This design was run with a modified .lib file in place of the original IHP SG13G2 PDK's. Gate delays, capacitances and power were changed (see the excerpt below), so these are not the results of the original IHP SG13G2. The PDK's .lef, .gds and wire RC files are unchanged.

<file path="config.mk">
export PLATFORM = ihp-sg13g2
export DESIGN_NAME = uart_rx_top
export DESIGN_NICKNAME = d
export VERILOG_FILES = /design/src/rtl/uart_rx_pkg.sv /design/src/rtl/uart_rx_sampler.sv /design/src/rtl/uart_rx_top.sv
export SDC_FILE = /design/constraint.sdc
export NUM_CORES = 1
export LEC_CHECK = 0
export BUFFER_PORTS_ARGS = -buffer_cell sg13g2_buf_2
export CAP_MARGIN = 40
export CORE_MARGIN = 24
export CORE_UTILIZATION = 50
export CTS_BUF_LIST = sg13g2_buf_16
export CTS_CLUSTER_SIZE = 6
export DETAILED_ROUTE_END_ITERATION = 10
export LIB_FILES = /design/modified/sg13g2_stdcell_typ_1p20V_25C.lib
export PLACE_DENSITY = 0.68
export RECOVER_POWER = 50
export SLEW_MARGIN = 30
export SYNTH_ARGS = -nofsm -noshare
export SYNTH_HDL_FRONTEND = slang
export SYNTH_HIERARCHICAL = 1
export SYNTH_SLANG_ARGS = --single-unit
</file>
<file path="constraint.sdc">
create_clock -name clk -period 3.4 [get_ports clk]
set_clock_uncertainty 0.1 [all_clocks]
set_input_delay 0.68 -clock clk [delete_from_list [all_inputs] [get_ports clk]]
set_output_delay 0.68 -clock clk [all_outputs]
set_load 0.005 [all_outputs]
</file>
<file path="src/rtl/uart_rx_pkg.sv">
// Shared types and constants for the UART receiver: FSM states, majority-tap offsets, parity encodings.
package uart_rx_pkg;

  typedef enum logic [2:0] {
    IDLE   = 3'd0,
    START  = 3'd1,
    DATA   = 3'd2,
    PARITY = 3'd3,
    STOP   = 3'd4
  } rx_state_e;

  // Majority taps sit around the nominal mid-bit point OVERSAMPLE/2.
  localparam int TAP_EARLY = -1;
  localparam int TAP_MID   = 0;
  localparam int TAP_LATE  = 1;

  localparam logic PAR_EVEN = 1'b0;
  localparam logic PAR_ODD  = 1'b1;

  function automatic logic majority3(input logic a, input logic b, input logic c);
    return (a & b) | (a & c) | (b & c);
  endfunction

endpackage

</file>
<file path="src/rtl/uart_rx_sampler.sv">
// Per-bit oversampling counters and 3-tap majority vote; result resolved on the late tap, no backpressure.
module uart_rx_sampler
  import uart_rx_pkg::*;
#(
  parameter int OVERSAMPLE = 8,
  parameter int BCW        = 4
) (
  input  logic           clk,
  input  logic           rst,
  input  logic           en_i,
  input  logic           clr_i,
  input  logic           rx_i,
  output logic           sampled_bit_o,
  output logic           sample_done_o,
  output logic           bit_done_o,
  output logic [BCW-1:0] bit_cnt_o
);

  localparam int ECW = $clog2(OVERSAMPLE);
  localparam logic [ECW-1:0] EDGE_LAST = ECW'(OVERSAMPLE - 1);
  localparam logic [ECW-1:0] TAP_LO    = ECW'(OVERSAMPLE / 2 + TAP_EARLY);
  localparam logic [ECW-1:0] TAP_CTR   = ECW'(OVERSAMPLE / 2 + TAP_MID);
  localparam logic [ECW-1:0] TAP_HI    = ECW'(OVERSAMPLE / 2 + TAP_LATE);

  logic [ECW-1:0] edge_cnt_q, edge_cnt_d;
  logic [BCW-1:0] bit_cnt_q, bit_cnt_d;
  logic           tap_lo_q, tap_lo_d;
  logic           tap_ctr_q, tap_ctr_d;

  always_comb begin
    edge_cnt_d = edge_cnt_q;
    bit_cnt_d  = bit_cnt_q;
    tap_lo_d   = tap_lo_q;
    tap_ctr_d  = tap_ctr_q;
    if (clr_i) begin
      edge_cnt_d = '0;
      bit_cnt_d  = '0;
    end else if (en_i) begin
      if (edge_cnt_q == EDGE_LAST) begin
        edge_cnt_d = '0;
        bit_cnt_d  = bit_cnt_q + BCW'(1);
      end else begin
        edge_cnt_d = edge_cnt_q + ECW'(1);
      end
      if (edge_cnt_q == TAP_LO)  tap_lo_d  = rx_i;
      if (edge_cnt_q == TAP_CTR) tap_ctr_d = rx_i;
    end
  end

  always_ff @(posedge clk) begin
    if (!rst) begin
      edge_cnt_q <= '0;
      bit_cnt_q  <= '0;
      tap_lo_q   <= 1'b1;
      tap_ctr_q  <= 1'b1;
    end else begin
      edge_cnt_q <= edge_cnt_d;
      bit_cnt_q  <= bit_cnt_d;
      tap_lo_q   <= tap_lo_d;
      tap_ctr_q  <= tap_ctr_d;
    end
  end

  // The third tap is the live input, so the vote resolves in the same cycle as the late sample.
  assign sampled_bit_o = majority3(tap_lo_q, tap_ctr_q, rx_i);
  assign sample_done_o = en_i && (edge_cnt_q == TAP_HI);
  assign bit_done_o    = en_i && (edge_cnt_q == EDGE_LAST);
  assign bit_cnt_o     = bit_cnt_q;

endmodule

</file>
<file path="src/rtl/uart_rx_top.sv">
// UART receiver: start/data/parity/stop framing, results registered at mid-stop; no backpressure.
// Optional UART_RX_SYNC_EN adds a 2-flop input synchronizer (+2 cycles latency).
module uart_rx_top
  import uart_rx_pkg::*;
#(
  parameter int WIDTH      = 8,
  parameter int OVERSAMPLE = 8
) (
  input  logic             clk,
  input  logic             rst,
  input  logic             RX_IN,
  input  logic             par_en,
  input  logic             PAR_TYP,
  output logic [WIDTH-1:0] P_DATA,
  output logic             Data_Valid,
  output logic             par_err,
  output logic             stp_err,
  output logic             busy
);

  localparam int BCW = $clog2(WIDTH + 3);

  logic rx_s;

`ifdef UART_RX_SYNC_EN
  logic [1:0] sync_q;
  always_ff @(posedge clk) begin
    if (!rst) sync_q <= 2'b11;
    else      sync_q <= {sync_q[0], RX_IN};
  end
  assign rx_s = sync_q[1];
`else
  assign rx_s = RX_IN;
`endif

  rx_state_e        state_q, state_d;
  logic [WIDTH-1:0] shift_q, shift_d;
  logic [WIDTH-1:0] pdata_q, pdata_d;
  logic             par_flag_q, par_flag_d;
  logic             fpar_en_q, fpar_en_d;
  logic             fpar_typ_q, fpar_typ_d;
  logic             dv_q, dv_d;
  logic             pe_q, pe_d;
  logic             se_q, se_d;

  logic             start_det;
  logic             smp_en;
  logic             go_idle;
  logic             exp_par;
  logic             sampled_bit;
  logic             sample_done;
  logic             bit_done;
  logic [BCW-1:0]   bit_cnt;

  assign start_det = (state_q == IDLE) && !rx_s;
  // The detect cycle counts as oversample 0 of the start bit.
  assign smp_en    = (state_q != IDLE) || start_det;
  assign exp_par   = (fpar_typ_q == PAR_ODD) ? ~^shift_q : ^shift_q;

  uart_rx_sampler #(
    .OVERSAMPLE (OVERSAMPLE),
    .BCW        (BCW)
  ) u_sampler (
    .clk           (clk),
    .rst           (rst),
    .en_i          (smp_en),
    .clr_i         (go_idle),
    .rx_i          (rx_s),
    .sampled_bit_o (sampled_bit),
    .sample_done_o (sample_done),
    .bit_done_o    (bit_done),
    .bit_cnt_o     (bit_cnt)
  );

  always_comb begin
    state_d    = state_q;
    shift_d    = shift_q;
    pdata_d    = pdata_q;
    par_flag_d = par_flag_q;
    fpar_en_d  = fpar_en_q;
    fpar_typ_d = fpar_typ_q;
    dv_d       = 1'b0;
    pe_d       = 1'b0;
    se_d       = 1'b0;
    go_idle    = 1'b0;
    unique case (state_q)
      IDLE: begin
        if (!rx_s) begin
          state_d    = START;
          fpar_en_d  = par_en;
          fpar_typ_d = PAR_TYP;
          par_flag_d = 1'b0;
        end
      end
      START: begin
        if (sample_done && sampled_bit) begin
          state_d = IDLE;
          go_idle = 1'b1;
        end else if (bit_done) begin
          state_d = DATA;
        end
      end
      DATA: begin
        if (sample_done) shift_d = {sampled_bit, shift_q[WIDTH-1:1]};
        if (bit_done && (bit_cnt == BCW'(WIDTH))) state_d = fpar_en_q ? PARITY : STOP;
      end
      PARITY: begin
        if (sample_done) par_flag_d = (sampled_bit != exp_par);
        if (bit_done) state_d = STOP;
      end
      STOP: begin
        // Leave at mid-stop so a following start edge is never missed.
        if (sample_done) begin
          state_d = IDLE;
          go_idle = 1'b1;
          if (!sampled_bit) begin
            se_d = 1'b1;
          end else if (par_flag_q) begin
            pe_d = 1'b1;
          end else begin
            pdata_d = shift_q;
            dv_d    = 1'b1;
          end
        end
      end
      default: begin
        state_d = IDLE;
        go_idle = 1'b1;
      end
    endcase
  end

  always_ff @(posedge clk) begin
    if (!rst) begin
      state_q    <= IDLE;
      shift_q    <= '0;
      pdata_q    <= '0;
      par_flag_q <= 1'b0;
      fpar_en_q  <= 1'b0;
      fpar_typ_q <= PAR_EVEN;
      dv_q       <= 1'b0;
      pe_q       <= 1'b0;
      se_q       <= 1'b0;
    end else begin
      state_q    <= state_d;
      shift_q    <= shift_d;
      pdata_q    <= pdata_d;
      par_flag_q <= par_flag_d;
      fpar_en_q  <= fpar_en_d;
      fpar_typ_q <= fpar_typ_d;
      dv_q       <= dv_d;
      pe_q       <= pe_d;
      se_q       <= se_d;
    end
  end

  assign P_DATA     = pdata_q;
  assign Data_Valid = dv_q;
  assign par_err    = pe_q;
  assign stp_err    = se_q;
  assign busy       = (state_q != IDLE);

endmodule

</file>
<file path="ihp-sg13g2_excerpts/config.mk">
# From ihp-sg13g2/config.mk (excerpt)
# A value set with ?= is a default, which the design's own settings replace.
export DONT_USE_CELLS += \
sg13g2_lgcp_1 \
sg13g2_sighold \
sg13g2_slgcp_1 \
sg13g2_dfrbp_2
export IO_PLACER_V ?= Metal2
export IO_PLACER_H ?= Metal3
export CORE_MARGIN ?= 17.5
export PLACE_DENSITY ?= 0.65
export MIN_ROUTING_LAYER    ?= Metal2
export MAX_ROUTING_LAYER    ?= Metal5
</file>
<file path="ihp-sg13g2_excerpts/tech.lef">
# From ihp-sg13g2/lef/sg13g2_tech.lef (excerpt)
LAYER Metal2
  TYPE ROUTING ;
  DIRECTION VERTICAL ;
  PITCH 0.48 ;
  WIDTH 0.20 ;
END Metal2
LAYER Metal3
  TYPE ROUTING ;
  DIRECTION HORIZONTAL ;
  PITCH 0.42 ;
  WIDTH 0.20 ;
END Metal3
LAYER Metal4
  TYPE ROUTING ;
  DIRECTION VERTICAL ;
  PITCH 0.48 ;
  WIDTH 0.20 ;
END Metal4
LAYER Metal5
  TYPE ROUTING ;
  DIRECTION HORIZONTAL ;
  PITCH 0.42 ;
  WIDTH 0.20 ;
END Metal5
# From ihp-sg13g2/lef/sg13g2_stdcell.lef (excerpt)
SITE CoreSite
  CLASS CORE ;
  SIZE 0.48 BY 3.78 ;
END CoreSite
</file>
<file path="ihp-sg13g2_excerpts/setRC.tcl">
# From ihp-sg13g2/setRC.tcl (excerpt)
# Resistance in kohm and capacitance in pF, per um of wire. Final timing uses extracted values instead.
set_layer_rc -layer Metal2 -resistance 2.53519E-03 -capacitance 1.69121E-04
set_layer_rc -layer Metal3 -resistance 1.54329E-03 -capacitance 1.82832E-04
set_layer_rc -layer Metal4 -resistance 6.31424E-04 -capacitance 1.66454E-04
set_layer_rc -layer Metal5 -resistance 6.84051E-04 -capacitance 8.57431E-05
set_wire_rc -signal -resistance 2.07259E-03 -capacitance 1.73072E-04
set_wire_rc -clock -resistance 2.48603E-03 -capacitance 1.44812E-04
</file>
<file path="ihp-sg13g2_excerpts/modified/cells.lib">
/* modified .lib: these are not the original PDK's values */
/* An excerpt, not the whole library; the values are the modified ones that the flow read. It holds,
   for a selection of cell families, the type with the most total area after synthesis of run 1.
   Some cells of the worst setup path after synthesis of run 1 are included. Some of that path's
   arcs have their delay table, with only the index points near the path's slews and loads. Where
   several tables fit an arc's edges, the slowest sets its delay; tables that set no delay on this
   path are left out. Further tables are examples, with their first few index points only. Other
   cells, attributes and tables are omitted. */
/* /design/modified/sg13g2_stdcell_typ_1p20V_25C.lib (modified) */
library (sg13g2_stdcell_typ_1p20V_25C) {
  delay_model : table_lookup;
  capacitive_load_unit (1,pf);
  leakage_power_unit : "1pW";
  time_unit : "1ns";
  voltage_unit : "1V";
  nom_voltage : 1.2;
  power_lut_template (POWER_7x7ds1) {
    variable_1 : input_transition_time;
    variable_2 : total_output_net_capacitance;
  }
  lu_table_template (TIMING_DELAY_7x7ds1) {
    variable_1 : input_net_transition;
    variable_2 : total_output_net_capacitance;
  }
  power_lut_template (passive_POWER_7x1ds1) {
    variable_1 : input_transition_time;
  }
  cell (sg13g2_a21oi_1) {
    area : 9.072;
    cell_leakage_power : 190.032;
    pin (Y) {
      direction : "output";
      function : "!((A1*A2)+B1)";
      timing () {
        related_pin : "A1";
        timing_sense : negative_unate;
        timing_type : combinational;
        cell_rise (TIMING_DELAY_7x7ds1) {
          index_1 ("0.0186, 0.0966, 0.174");
          index_2 ("0.001, 0.0234, 0.039");
          values ( \
            "0.055354, 0.21087, 0.317108", \
            "0.0857244, 0.249171, 0.35591", \
            "0.102349, 0.281373, 0.389471" \
          );
        }
      }
    }
    pin (A1) {
      direction : "input";
      capacitance : 0.00322489;
    }
    pin (A2) {
      direction : "input";
      capacitance : 0.00326295;
    }
    pin (B1) {
      direction : "input";
      capacitance : 0.00307977;
    }
  }
  cell (sg13g2_and2_1) {
    area : 9.072;
    cell_leakage_power : 198.158;
    pin (X) {
      direction : "output";
      function : "(A*B)";
      timing () {
        related_pin : "B";
        timing_sense : positive_unate;
        timing_type : combinational;
        cell_fall (TIMING_DELAY_7x7ds1) {
          index_1 ("0.0186, 0.0966, 0.174");
          index_2 ("0.001, 0.0234");
          values ( \
            "0.0546859, 0.104989", \
            "0.0866557, 0.137965", \
            "0.107567, 0.160076" \
          );
        }
      }
      internal_power () {
        related_pin : "B";
        rise_power (POWER_7x7ds1) {
          index_1 ("0.0186, 0.0966, 0.174");
          index_2 ("0.001, 0.0234, 0.039");
          values ( \
            "0.00929715, 0.00977599, 0.00977879", \
            "0.00900383, 0.00943248, 0.00954709", \
            "0.00895039, 0.00930771, 0.00934907" \
          );
        }
      }
    }
    pin (A) {
      direction : "input";
      capacitance : 0.00333075;
    }
    pin (B) {
      direction : "input";
      capacitance : 0.00332232;
    }
  }
  cell (sg13g2_buf_8) {
    area : 23.5872;
    cell_leakage_power : 962.839;
    pin (X) {
      direction : "output";
      function : "A";
      timing () {
        related_pin : "A";
        timing_sense : positive_unate;
        timing_type : combinational;
        cell_rise (TIMING_DELAY_7x7ds1) {
          index_1 ("0.0186, 0.0966, 0.174");
          index_2 ("0.001, 0.1872, 0.312");
          values ( \
            "0.0826882, 0.190492, 0.255415", \
            "0.138644, 0.248189, 0.312891", \
            "0.175048, 0.287499, 0.352062" \
          );
        }
      }
    }
    pin (A) {
      direction : "input";
      capacitance : 0.0124204;
    }
  }
  cell (sg13g2_dfrbpq_1) {
    area : 48.9888;
    cell_leakage_power : 1414.13;
    pin (Q) {
      direction : "output";
      function : "IQ";
      timing () {
        related_pin : "CLK";
        timing_sense : non_unate;
        timing_type : rising_edge;
        cell_rise (TIMING_DELAY_7x7ds1) {
          index_1 ("0.0186, 0.0966, 0.174");
          index_2 ("0.001, 0.0234");
          values ( \
            "0.226652, 0.321256", \
            "0.28113, 0.376568", \
            "0.31835, 0.413612" \
          );
        }
      }
    }
    pin (CLK) {
      direction : "input";
      capacitance : 0.00337901;
      internal_power () {
        rise_power (passive_POWER_7x1ds1) {
          index_1 ("0.0186, 0.0966");
          values ( \
            "0.0171225, 0.0165238" \
          );
        }
      }
    }
    pin (D) {
      direction : "input";
      capacitance : 0.00173194;
    }
    pin (RESET_B) {
      direction : "input";
      capacitance : 0.00620573;
    }
    ff (IQ,IQN) {
      clear : "RESET_B'";
      clocked_on : "CLK";
      next_state : "D";
    }
  }
  cell (sg13g2_inv_1) {
    area : 5.4432;
    cell_leakage_power : 96.3949;
    pin (Y) {
      direction : "output";
      function : "!(A)";
      timing () {
        related_pin : "A";
        timing_sense : negative_unate;
        timing_type : combinational;
        cell_rise (TIMING_DELAY_7x7ds1) {
          index_1 ("0.0186, 0.0966");
          index_2 ("0.001, 0.0234, 0.039");
          values ( \
            "0.0275567, 0.113762, 0.171704", \
            "0.0533768, 0.170688, 0.230938" \
          );
        }
        cell_fall (TIMING_DELAY_7x7ds1) {
          index_1 ("0.174, 0.3294, 0.6408");
          index_2 ("0.001, 0.0234, 0.039");
          values ( \
            "0.0675451, 0.203539, 0.26287", \
            "0.0857173, 0.271806, 0.348344", \
            "0.110639, 0.372643, 0.476349" \
          );
        }
      }
    }
    pin (A) {
      direction : "input";
      capacitance : 0.00295347;
    }
  }
  cell (sg13g2_mux2_1) {
    area : 18.144;
    cell_leakage_power : 445.874;
    pin (X) {
      direction : "output";
      function : "(!S*A0)+(S*A1)";
      timing () {
        related_pin : "S";
        timing_sense : negative_unate;
        timing_type : combinational;
        when : "(A0 * !A1)";
        cell_fall (TIMING_DELAY_7x7ds1) {
          index_1 ("0.3294, 0.6408");
          index_2 ("0.001, 0.0234, 0.039");
          values ( \
            "0.22602, 0.292661, 0.329322", \
            "0.271101, 0.337766, 0.374523" \
          );
        }
      }
      internal_power () {
        related_pin : "S";
        rise_power (POWER_7x7ds1) {
          index_1 ("0.0186, 0.0966, 0.174");
          index_2 ("0.001, 0.0234");
          values ( \
            "0.0131613, 0.0137132", \
            "0.0130289, 0.0135528", \
            "0.0129836, 0.0134049" \
          );
        }
      }
    }
    pin (A0) {
      direction : "input";
      capacitance : 0.0030308;
    }
    pin (A1) {
      direction : "input";
      capacitance : 0.00314422;
    }
    pin (S) {
      direction : "input";
      capacitance : 0.00550484;
    }
  }
  cell (sg13g2_nand2_1) {
    area : 7.2576;
    cell_leakage_power : 103.182;
    pin (Y) {
      direction : "output";
      function : "!(A*B)";
      timing () {
        related_pin : "B";
        timing_sense : negative_unate;
        timing_type : combinational;
        cell_fall (TIMING_DELAY_7x7ds1) {
          index_1 ("0.0966, 0.174, 0.3294");
          index_2 ("0.001, 0.0234");
          values ( \
            "0.0674547, 0.186518", \
            "0.0835875, 0.221886", \
            "0.104336, 0.279772" \
          );
        }
      }
    }
    pin (A) {
      direction : "input";
      capacitance : 0.00421346;
    }
    pin (B) {
      direction : "input";
      capacitance : 0.00434806;
    }
  }
  cell (sg13g2_nor2_1) {
    area : 7.2576;
    cell_leakage_power : 217.26;
    pin (Y) {
      direction : "output";
      function : "!(A+B)";
    }
    pin (A) {
      direction : "input";
      capacitance : 0.00407451;
    }
    pin (B) {
      direction : "input";
      capacitance : 0.00391154;
    }
  }
  cell (sg13g2_nor4_2) {
    area : 21.7728;
    pin (Y) {
      direction : "output";
      function : "!(A+B+C+D)";
      timing () {
        related_pin : "D";
        timing_sense : negative_unate;
        timing_type : combinational;
        cell_rise (TIMING_DELAY_7x7ds1) {
          index_1 ("0.0966, 0.174");
          index_2 ("0.001, 0.0468");
          values ( \
            "0.122017, 0.515399", \
            "0.147218, 0.553899" \
          );
        }
      }
    }
    pin (A) {
      direction : "input";
      capacitance : 0.0077169;
    }
    pin (B) {
      direction : "input";
      capacitance : 0.00766099;
    }
    pin (C) {
      direction : "input";
      capacitance : 0.00760056;
    }
    pin (D) {
      direction : "input";
      capacitance : 0.00741552;
    }
  }
  cell (sg13g2_o21ai_1) {
    area : 9.072;
    cell_leakage_power : 350.793;
    pin (Y) {
      direction : "output";
      function : "!((A1+A2)*B1)";
      timing () {
        related_pin : "A1";
        timing_sense : negative_unate;
        timing_type : combinational;
        cell_rise (TIMING_DELAY_7x7ds1) {
          index_1 ("0.0186, 0.0966, 0.174");
          index_2 ("0.001, 0.0234, 0.039");
          values ( \
            "0.0929097, 0.310842, 0.460068", \
            "0.132534, 0.355884, 0.505504", \
            "0.158299, 0.394433, 0.544601" \
          );
        }
      }
    }
    pin (A1) {
      direction : "input";
      capacitance : 0.00445045;
    }
    pin (A2) {
      direction : "input";
      capacitance : 0.00440959;
    }
    pin (B1) {
      direction : "input";
      capacitance : 0.00423671;
    }
  }
  cell (sg13g2_or2_1) {
    area : 9.072;
    pin (X) {
      direction : "output";
      function : "(A+B)";
      timing () {
        related_pin : "A";
        timing_sense : positive_unate;
        timing_type : combinational;
        cell_rise (TIMING_DELAY_7x7ds1) {
          index_1 ("0.0186, 0.0966");
          index_2 ("0.0234, 0.039, 0.0648");
          values ( \
            "0.194522, 0.263581, 0.377566", \
            "0.254445, 0.323587, 0.437469" \
          );
        }
      }
    }
    pin (A) {
      direction : "input";
      capacitance : 0.00293781;
    }
    pin (B) {
      direction : "input";
      capacitance : 0.00273357;
    }
  }
  cell (sg13g2_or3_2) {
    area : 14.5152;
    cell_leakage_power : 383.366;
    pin (X) {
      direction : "output";
      function : "(A+B+C)";
    }
    pin (A) {
      direction : "input";
      capacitance : 0.00307697;
    }
    pin (B) {
      direction : "input";
      capacitance : 0.00300063;
    }
    pin (C) {
      direction : "input";
      capacitance : 0.00285208;
    }
  }
  cell (sg13g2_tiehi) {
    area : 7.2576;
    cell_leakage_power : 155.036;
    pin (L_HI) {
      direction : "output";
      function : "1";
    }
  }
  cell (sg13g2_xnor2_1) {
    area : 14.5152;
    cell_leakage_power : 307.732;
    pin (Y) {
      direction : "output";
      function : "!(A^B)";
      timing () {
        related_pin : "A";
        timing_sense : non_unate;
        timing_type : combinational;
        cell_rise (TIMING_DELAY_7x7ds1) {
          index_1 ("0.0186, 0.0966");
          index_2 ("0.001, 0.0234");
          values ( \
            "0.0756106, 0.259117", \
            "0.113894, 0.30383" \
          );
        }
      }
    }
    pin (A) {
      direction : "input";
      capacitance : 0.0075332;
    }
    pin (B) {
      direction : "input";
      capacitance : 0.00681834;
    }
  }
}
</file>
(results with the modified .lib)
======== The excerpt's cells in the synthesized netlist of run 1 ========
cells by type
  cell type         count  total area (sq um)
  dfrbpq_1          34     1665.6
  mux2_1            24     435.5
  and2_1            26     235.9
  xnor2_1           11     159.7
  nand2_1           11     79.8
  nor2_1            11     79.8
  buf_8             3      70.8
  o21ai_1           6      54.4
  a21oi_1           5      45.4
  inv_1             5      27.2
  nor4_2            1      21.8
  or3_2             1      14.5
  tiehi             2      14.5
  or2_1             1      9.1
  other types (18)  34     370.1
  total             175    3284.0

======== Worst setup path after synthesis of run 1, arc by arc ========
No wires, ideal clock.
start of the path
  path type ............................... input-to-reg
  arrival at the input port ............... 0.6800 ns
arc by arc
  cell type  pins    edge in and out  input transition (ns)  load (pF)  arc delay (ns)
  inv_1      A to Y  fall to rise     0.0000                 0.0062     0.0398
  or2_1      A to X  rise to rise     0.0398                 0.0240     0.2132
  nand2_1    B to Y  rise to fall     0.1680                 0.0074     0.1217
  nor3_1     C to Y  fall to rise     0.0811                 0.0301     0.4775
  inv_1      A to Y  rise to fall     0.5714                 0.0072     0.1726
  nor4_2     D to Y  fall to rise     0.1437                 0.0444     0.5181
  mux2_1     S to X  rise to fall     0.6005                 0.0032     0.2720
  and2_1     B to X  fall to fall     0.0422                 0.0017     0.0660
end of the path
  arrival ................................. 2.5610 ns
  required time ........................... 3.1294 ns
  slack ................................... 0.5683 ns

(results with the modified .lib)
==> metrics.yaml, run 1 <==
finish:
  synthToLayoutAreaGrowth_pct: 23.6
  fin_nets: 244
  final_cell_mix: "dfrbpq_1 (34), tiehi (34), and2_1 (26), mux2_1 (24), buf_1 (21)"
  diodes: 0
  drive_gt1_share_pct: 8.64
  design_area_um2: 4060
pwr:
  p_per_area_nw_per_um2: 471
  pwr-share-comb_pct: 9.8
  clkPwrFrac_pct: 42.5
  p_seq_share_pct: 47.7
  swShare_pct: 15.1
  ir_worst_vdd_mv: 2.39
  p_leak_nw: 368
  switchingPower_mw: 0.288
  internal_power_mw: 1.63
clocking:
  clockBufferDepth: 2
  cts_setup_buffers: 0
  cts_hold_buffers: 0
  root_buffer: "buf_16"
  cts_buffers: 9
  cts-htree-levels: 3
  cts_sinks: 34
  ctsResizeCount: 0
  clk_pin_slew_worst_paths_ns: 0.04
  clock_latency_ns: 0.29
  cts_tree: "done"
synthesis:
  synth_area_per_cell_um2: 18.8
  synth_top_area_share_pct: 50.7
  synth_area_leader_cell: "dfrbpq_1"
  ys_seq_area_share_pct: 50.7
  synth_cell_types: 32
  yosys_warnings: 4
  yosys-top-cells-area: "dfrbpq_1 (51%), mux2_1 (13%), and2_1 (7.2%)"
  synth_seq_cells: 34
  netlist_area_um2: 3280
  synth_cells: 175
routing:
  detail-route-antenna-nets: 0
  via_per_inst: 5.24
  vias: 1274
  wirelength_um: 4980
  first_pass_iters: 4
  wire_per_inst_um: 20.5
  drtIter0Drc: 86
  drc: 0
sta:
  finalHoldViolations: 0
  holdWs_ns: 0.380
  drv_fanout: 0
  drv_slew: 0
  post-route-min-period_ns: 3.00
  fin_crit_sh_pct: 88.3
  relSlewSlack_pct: 78.2
  fmax_mhz: 333
  rsz0062_at_grt: "false"
  max_slew.worst_pin.slew_ns: 0.546
  finalSetupViolations: 0
  tns_ns: 0
floorplanning:
  start_util_pct: 53.9
  die_w_um: 129
  coreArea_um2: 6100
  nWellTaps: 0
  num_rows: 20
  die-area_um2: 16700
  die_h_um: 129
  ios: 17
worst_setup_path:
  cp-startpoint: "state_q[0]$_SDFFE_PN0P_"
  start_kind: "register"
  rr_startpoint: "state_q[0]$_SDFFE_PN0P_"
  cp.depth: 10
  cp_data_required_time_ns: 3.43
  critical-path-top-delay-family: "simple AND/OR/NAND/NOR gates"
  worstPathCellList: "nor2_1 > nand2b_1 > or2_1 > nand2_1 > nor3_1 > nand4_1 > nor2_2 > buf_1 > mux2_1 > and2_1"
  worstSetupEndpointType: "register"
  crit_path_end: "P_DATA[3]$_SDFFE_PN0P_"
  r2r_slack_ns: 0.40
  worst-path-max-fanout: 8
  critical_path_class: "register to register"
  slowest_stage: "nor3_1"
  r2r_end: "P_DATA[3]$_SDFFE_PN0P_"
  critPathMaxStageDelay_ns: 0.43
  arrival_ns: 3.03
  r2r_cells: 10
  critPathBufInv: 1
placement:
  post-dp-hpwl_um: 3760
  gp_congestion: 0.476
  placed_cell_area_um2: 3640
  port_buffers: 16
run_status:
  status: "complete, no violations"
global_route:
  grt_max_degree: 9
  antenna_found_initial: 0
  gr-usage-all-layers_pct: 4.58
  grt_overflow: 0
  grt_pass1_wl_um: 8240
  grt_pass1_vias: 1330
hold_path:
  hold_path_class: "register to register"
run:
  cap_viol_max_count: 0
[power groups by stage]
| stage | combinational [mW] | sequential, mW | clock, mW |
|---|---|---|---|
| after detailed placement | 0.186 | 0.923 | 0 |
| after global routing | 0.206 | 0.915 | 0.838 |
| after CTS | 0.188 | 0.913 | 0.820 |
| final | 0.188 | 0.912 | 0.814 |
| after global placement | 0.187 | 0.921 | 0 |
| after floorplan | 0.173 | 0.919 | 0 |
[worst min-delay path: stages (launching register included)]
cell      delay (ns)
dfrbpq_1        0.29
nand2_1         0.08
nor2_1          0.06
[metrics by stage]
stage          power (mW)  instances  util, %  worst slack (ns)
3_3_place_gp         1.11        228     59.7             0.316
3_5_place_dp         1.11        228     59.7             0.198
2_1_floorplan        1.09        207        -             0.568
6_report             1.91        243     66.6             0.399
5_1_grt              1.96        243     66.6             0.125
4_1_cts              1.92        243     67.0             0.451
[cell type report]
class	instances	area [um2]
multi-input combinational	128	1470
timing repair buffer	27	207
clock inverter	6	32.7
fill	305	2040
sequential	34	1670
inverter	5	27.2
clock buffer	9	408
tie	34	247
[cells by family after synthesis]
group                     after synthesis  synth area share [%]
xor gates and xnor gates               12                  5.30
and+or+nand+nor                        78                  22.0
other                                   2                 0.442
AOI/OAI and AO/OA                      13                  3.76
buffers and inverters                  11                  3.87
muxes                                  25                  13.9
DFF                                    34                  50.7
[worst min-delay path by stage]
stage                                        from                 end  slack, ns  cells past startpoint
after floorplan           par_flag_q$_SDFFE_PN0P_  par_err$_SDFF_PN0_       0.33                      2
after global placement    par_flag_q$_SDFFE_PN0P_  par_err$_SDFF_PN0_       0.36                      2
after detailed placement  par_flag_q$_SDFFE_PN0P_  par_err$_SDFF_PN0_       0.36                      2
after CTS                 par_flag_q$_SDFFE_PN0P_  par_err$_SDFF_PN0_       0.37                      2
after global routing      par_flag_q$_SDFFE_PN0P_  par_err$_SDFF_PN0_       0.41                      2
final                     par_flag_q$_SDFFE_PN0P_  par_err$_SDFF_PN0_       0.38                      2
[registers in the layout, summed over array words and instances (netlist names)]
register and flops:
par_err 1, par_flag_q 1, fpar_typ_q 1, u_sampler/tap_lo_q 1
shift_q 8, u_sampler/bit_cnt_o 4, fpar_en_q 1, u_sampler/tap_ctr_q 1
P_DATA 8, u_sampler/edge_cnt_q 3, Data_Valid 1, stp_err 1
state_q 3
[Yosys cell counts (all sizes together)]
cell type / instances
xor2: 1
or2: 2
xnor2: 11
dfrbpq: 34
mux2: 25
and2: 26
and4: 1
a21oi: 5
nand4: 1
nor2: 13
nand2b: 5
o21ai: 6
tiehi: 2
inv: 5
nor4: 3
or4: 1
nor3: 3
nand3b: 2
nand3: 5
or3: 1
a22oi: 1
a21o: 1
nand2: 11
buf: 6
and3: 2
nor2b: 2
[layer usage]
| layer | vias up | track usage (%) | wire length (um) |
|---|---|---|---|
| Metal4 | 0 | 0.114 | 144 |
| Metal1 | 713 | - | - |
| Metal3 | 30 | 7.18 | 2210 |
| Metal5 | - | 0 | 0 |
| Metal2 | 531 | 11.6 | 2630 |
Power figures use the tool's default switching activity.
==> inputs of run 2 (changes only) <==
Settings changed: SETUP_SLACK_MARGIN set to 0.4.
(results with the modified .lib)
==> metrics.yaml, run 2 (synthesis gave the netlist of run 1 again) <==
routing:
  vias: 1270
  detail-route-antenna-nets: 0
  top_layer_used: "Metal4"
  via_per_inst: 5.23
  drtIter0Drc: 103
  wire_per_inst_um: 20.5
  wl_metal4_um: 147
  wl_metal2_um: 2610
  first_pass_iters: 4
  drc: 0
  metal3WireLength_um: 2210
  wirelength_um: 4970
floorplanning:
  nWellTaps: 0
  die-area_um2: 16700
  die_w_um: 129
  die_h_um: 129
  ios: 17
  start_util_pct: 53.9
  coreArea_um2: 6100
  num_rows: 20
sta:
  fmax_mhz: 352
  holdWs_ns: 0.350
  rsz0062_at_grt: "false"
  finalSetupViolations: 0
  max_slew.worst_pin.slew_ns: 0.536
  fin_crit_sh_pct: 83.6
  relSlewSlack_pct: 78.6
  finalHoldViolations: 0
  drv_fanout: 0
  drv_slew: 0
  post-route-min-period_ns: 2.84
  tns_ns: 0
worst_setup_path:
  cp-startpoint: "state_q[0]$_SDFFE_PN0P_"
  worstPathCellList: "nor2_1 > nand2b_1 > or2_1 > nand2_1 > nor3_2 > nand4_1 > nor2_1 > buf_1 > mux2_1 > and2_1"
  critical_path_class: "register to register"
  slowest_stage: "buf_1"
  critical-path-top-delay-family: "simple AND/OR/NAND/NOR gates"
  rr_startpoint: "state_q[0]$_SDFFE_PN0P_"
  start_kind: "register"
  critPathBufInv: 1
  worst-path-max-fanout: 8
  arrival_ns: 2.87
  worstSetupEndpointType: "register"
  critPathMaxStageDelay_ns: 0.41
  crit_top_cell: "nor2_1"
  cp_data_required_time_ns: 3.43
global_route:
  grt_max_degree: 9
  antenna_found_initial: 0
  grt_pass1_wl_um: 8240
  grt_overflow: 0
  gr-usage-all-layers_pct: 4.58
  grt_pass1_vias: 1330
finish:
  drive_gt1_share_pct: 8.64
  final_cell_mix: "dfrbpq_1 (34), tiehi (34), and2_1 (26), mux2_1 (24), buf_1 (21)"
  fin_nets: 244
  seqCellArea_um2: 1670
  diodes: 0
  design_area_um2: 4060
  n_fill_cell: 307
  synthToLayoutAreaGrowth_pct: 23.8
  multi_input_area_um2: 1480
placement:
  port_buffers: 16
  post-dp-hpwl_um: 3760
  gp_congestion: 0.476
  placed_cell_area_um2: 3640
pwr:
  ir_worst_vdd_mv: 2.39
  p_leak_nw: 366
  p_per_area_nw_per_um2: 471
  internal_power_mw: 1.63
  switchingPower_mw: 0.290
  pwr-share-comb_pct: 9.9
  p_seq_share_pct: 47.7
  swShare_pct: 15.1
  clkPwrFrac_pct: 42.5
clocking:
  cts_setup_buffers: 0
  cts-htree-levels: 3
  root_buffer: "buf_16"
  clk_pin_slew_worst_paths_ns: 0.04
  clockBufferDepth: 2
  cts_sinks: 34
  clock_latency_ns: 0.29
  cts_tree: "done"
  cts_buffers: 9
hold_path:
  hp-start: "par_flag_q$_SDFFE_PN0P_"
  hold_path_class: "register to register"
run:
  cap_viol_max_count: 0
run_status:
  status: "complete, no violations"
==> run 2: cell types whose count changed in the layout (fill, tap and decap cells not counted) <==
cell    previous run  this run
nor2_1            12        13
nor2_2             1         0
nor3_1             3         2
nor3_2             0         1
==> run 2: final cells by class <==
| type | instances | area share (%) |
|---|---|---|
| clock buffers | 9 | 10.0 |
| clock inverters | 6 | 0.804 |
| inverters | 5 | 0.670 |
| multi-input cells | 128 | 36.3 |
| flip-flops and latches | 34 | 41.0 |
| tie cells | 34 | 6.07 |
| repair buffers | 27 | 5.09 |
==> run 2: final timing paths <==
path	depth (start not counted)	end	slack, ns
worst max-delay path	10	P_DATA[3]$_SDFFE_PN0P_	0.56
worst min-delay path	2	par_err$_SDFF_PN0_	0.35
worst max register to register	10	P_DATA[3]$_SDFFE_PN0P_	0.56
worst min register to register	2	par_err$_SDFF_PN0_	0.35
==> run 2: timing repair <==
action,CTS,global route
endpoints found under the hold margin,0,0
hold buffers,0,0
setup endpoints to repair,0,22
resized for setup,0,2
==> run 2: metal layers <==
metal / track usage, % / vias to the layer above
Metal2: 11.6 / 525
Metal4: 0.114 / 0
Metal3: 7.18 / 31
Metal5: 0 / -
Metal1: - / 714
==> run 2: power by group through the flow <==
| stage | registers [mW] | logic [mW] | clock network [mW] |
|---|---|---|---|
| finish | 0.913 | 0.189 | 0.814 |
| global route | 0.916 | 0.207 | 0.838 |
| CTS | 0.913 | 0.188 | 0.820 |
| detailed placement | 0.923 | 0.186 | 0 |
| global placement | 0.921 | 0.187 | 0 |
| floorplan | 0.919 | 0.173 | 0 |
==> run 2: worst register-to-register path, stage delays in order (launching register included) <==
cell and delay [ns]:
dfrbpq_1 0.37, nor2_1 0.20, nand2b_1 0.11, or2_1 0.26, nand2_1 0.17, nor3_2 0.27, nand4_1 0.26, nor2_1 0.22
buf_1 0.41, mux2_1 0.25, and2_1 0.07
==> run 2: per-stage QoR <==
step | worst slack (ns) | cells | power [mW] | util [%]
6_report | 0.558 | 243 | 1.92 | 66.7
5_1_grt | 0.265 | 243 | 1.96 | 66.7
4_1_cts | 0.451 | 243 | 1.92 | 67.0
3_5_place_dp | 0.198 | 228 | 1.11 | 59.7
3_3_place_gp | 0.316 | 228 | 1.11 | 59.7
2_1_floorplan | 0.568 | 207 | 1.09 | -
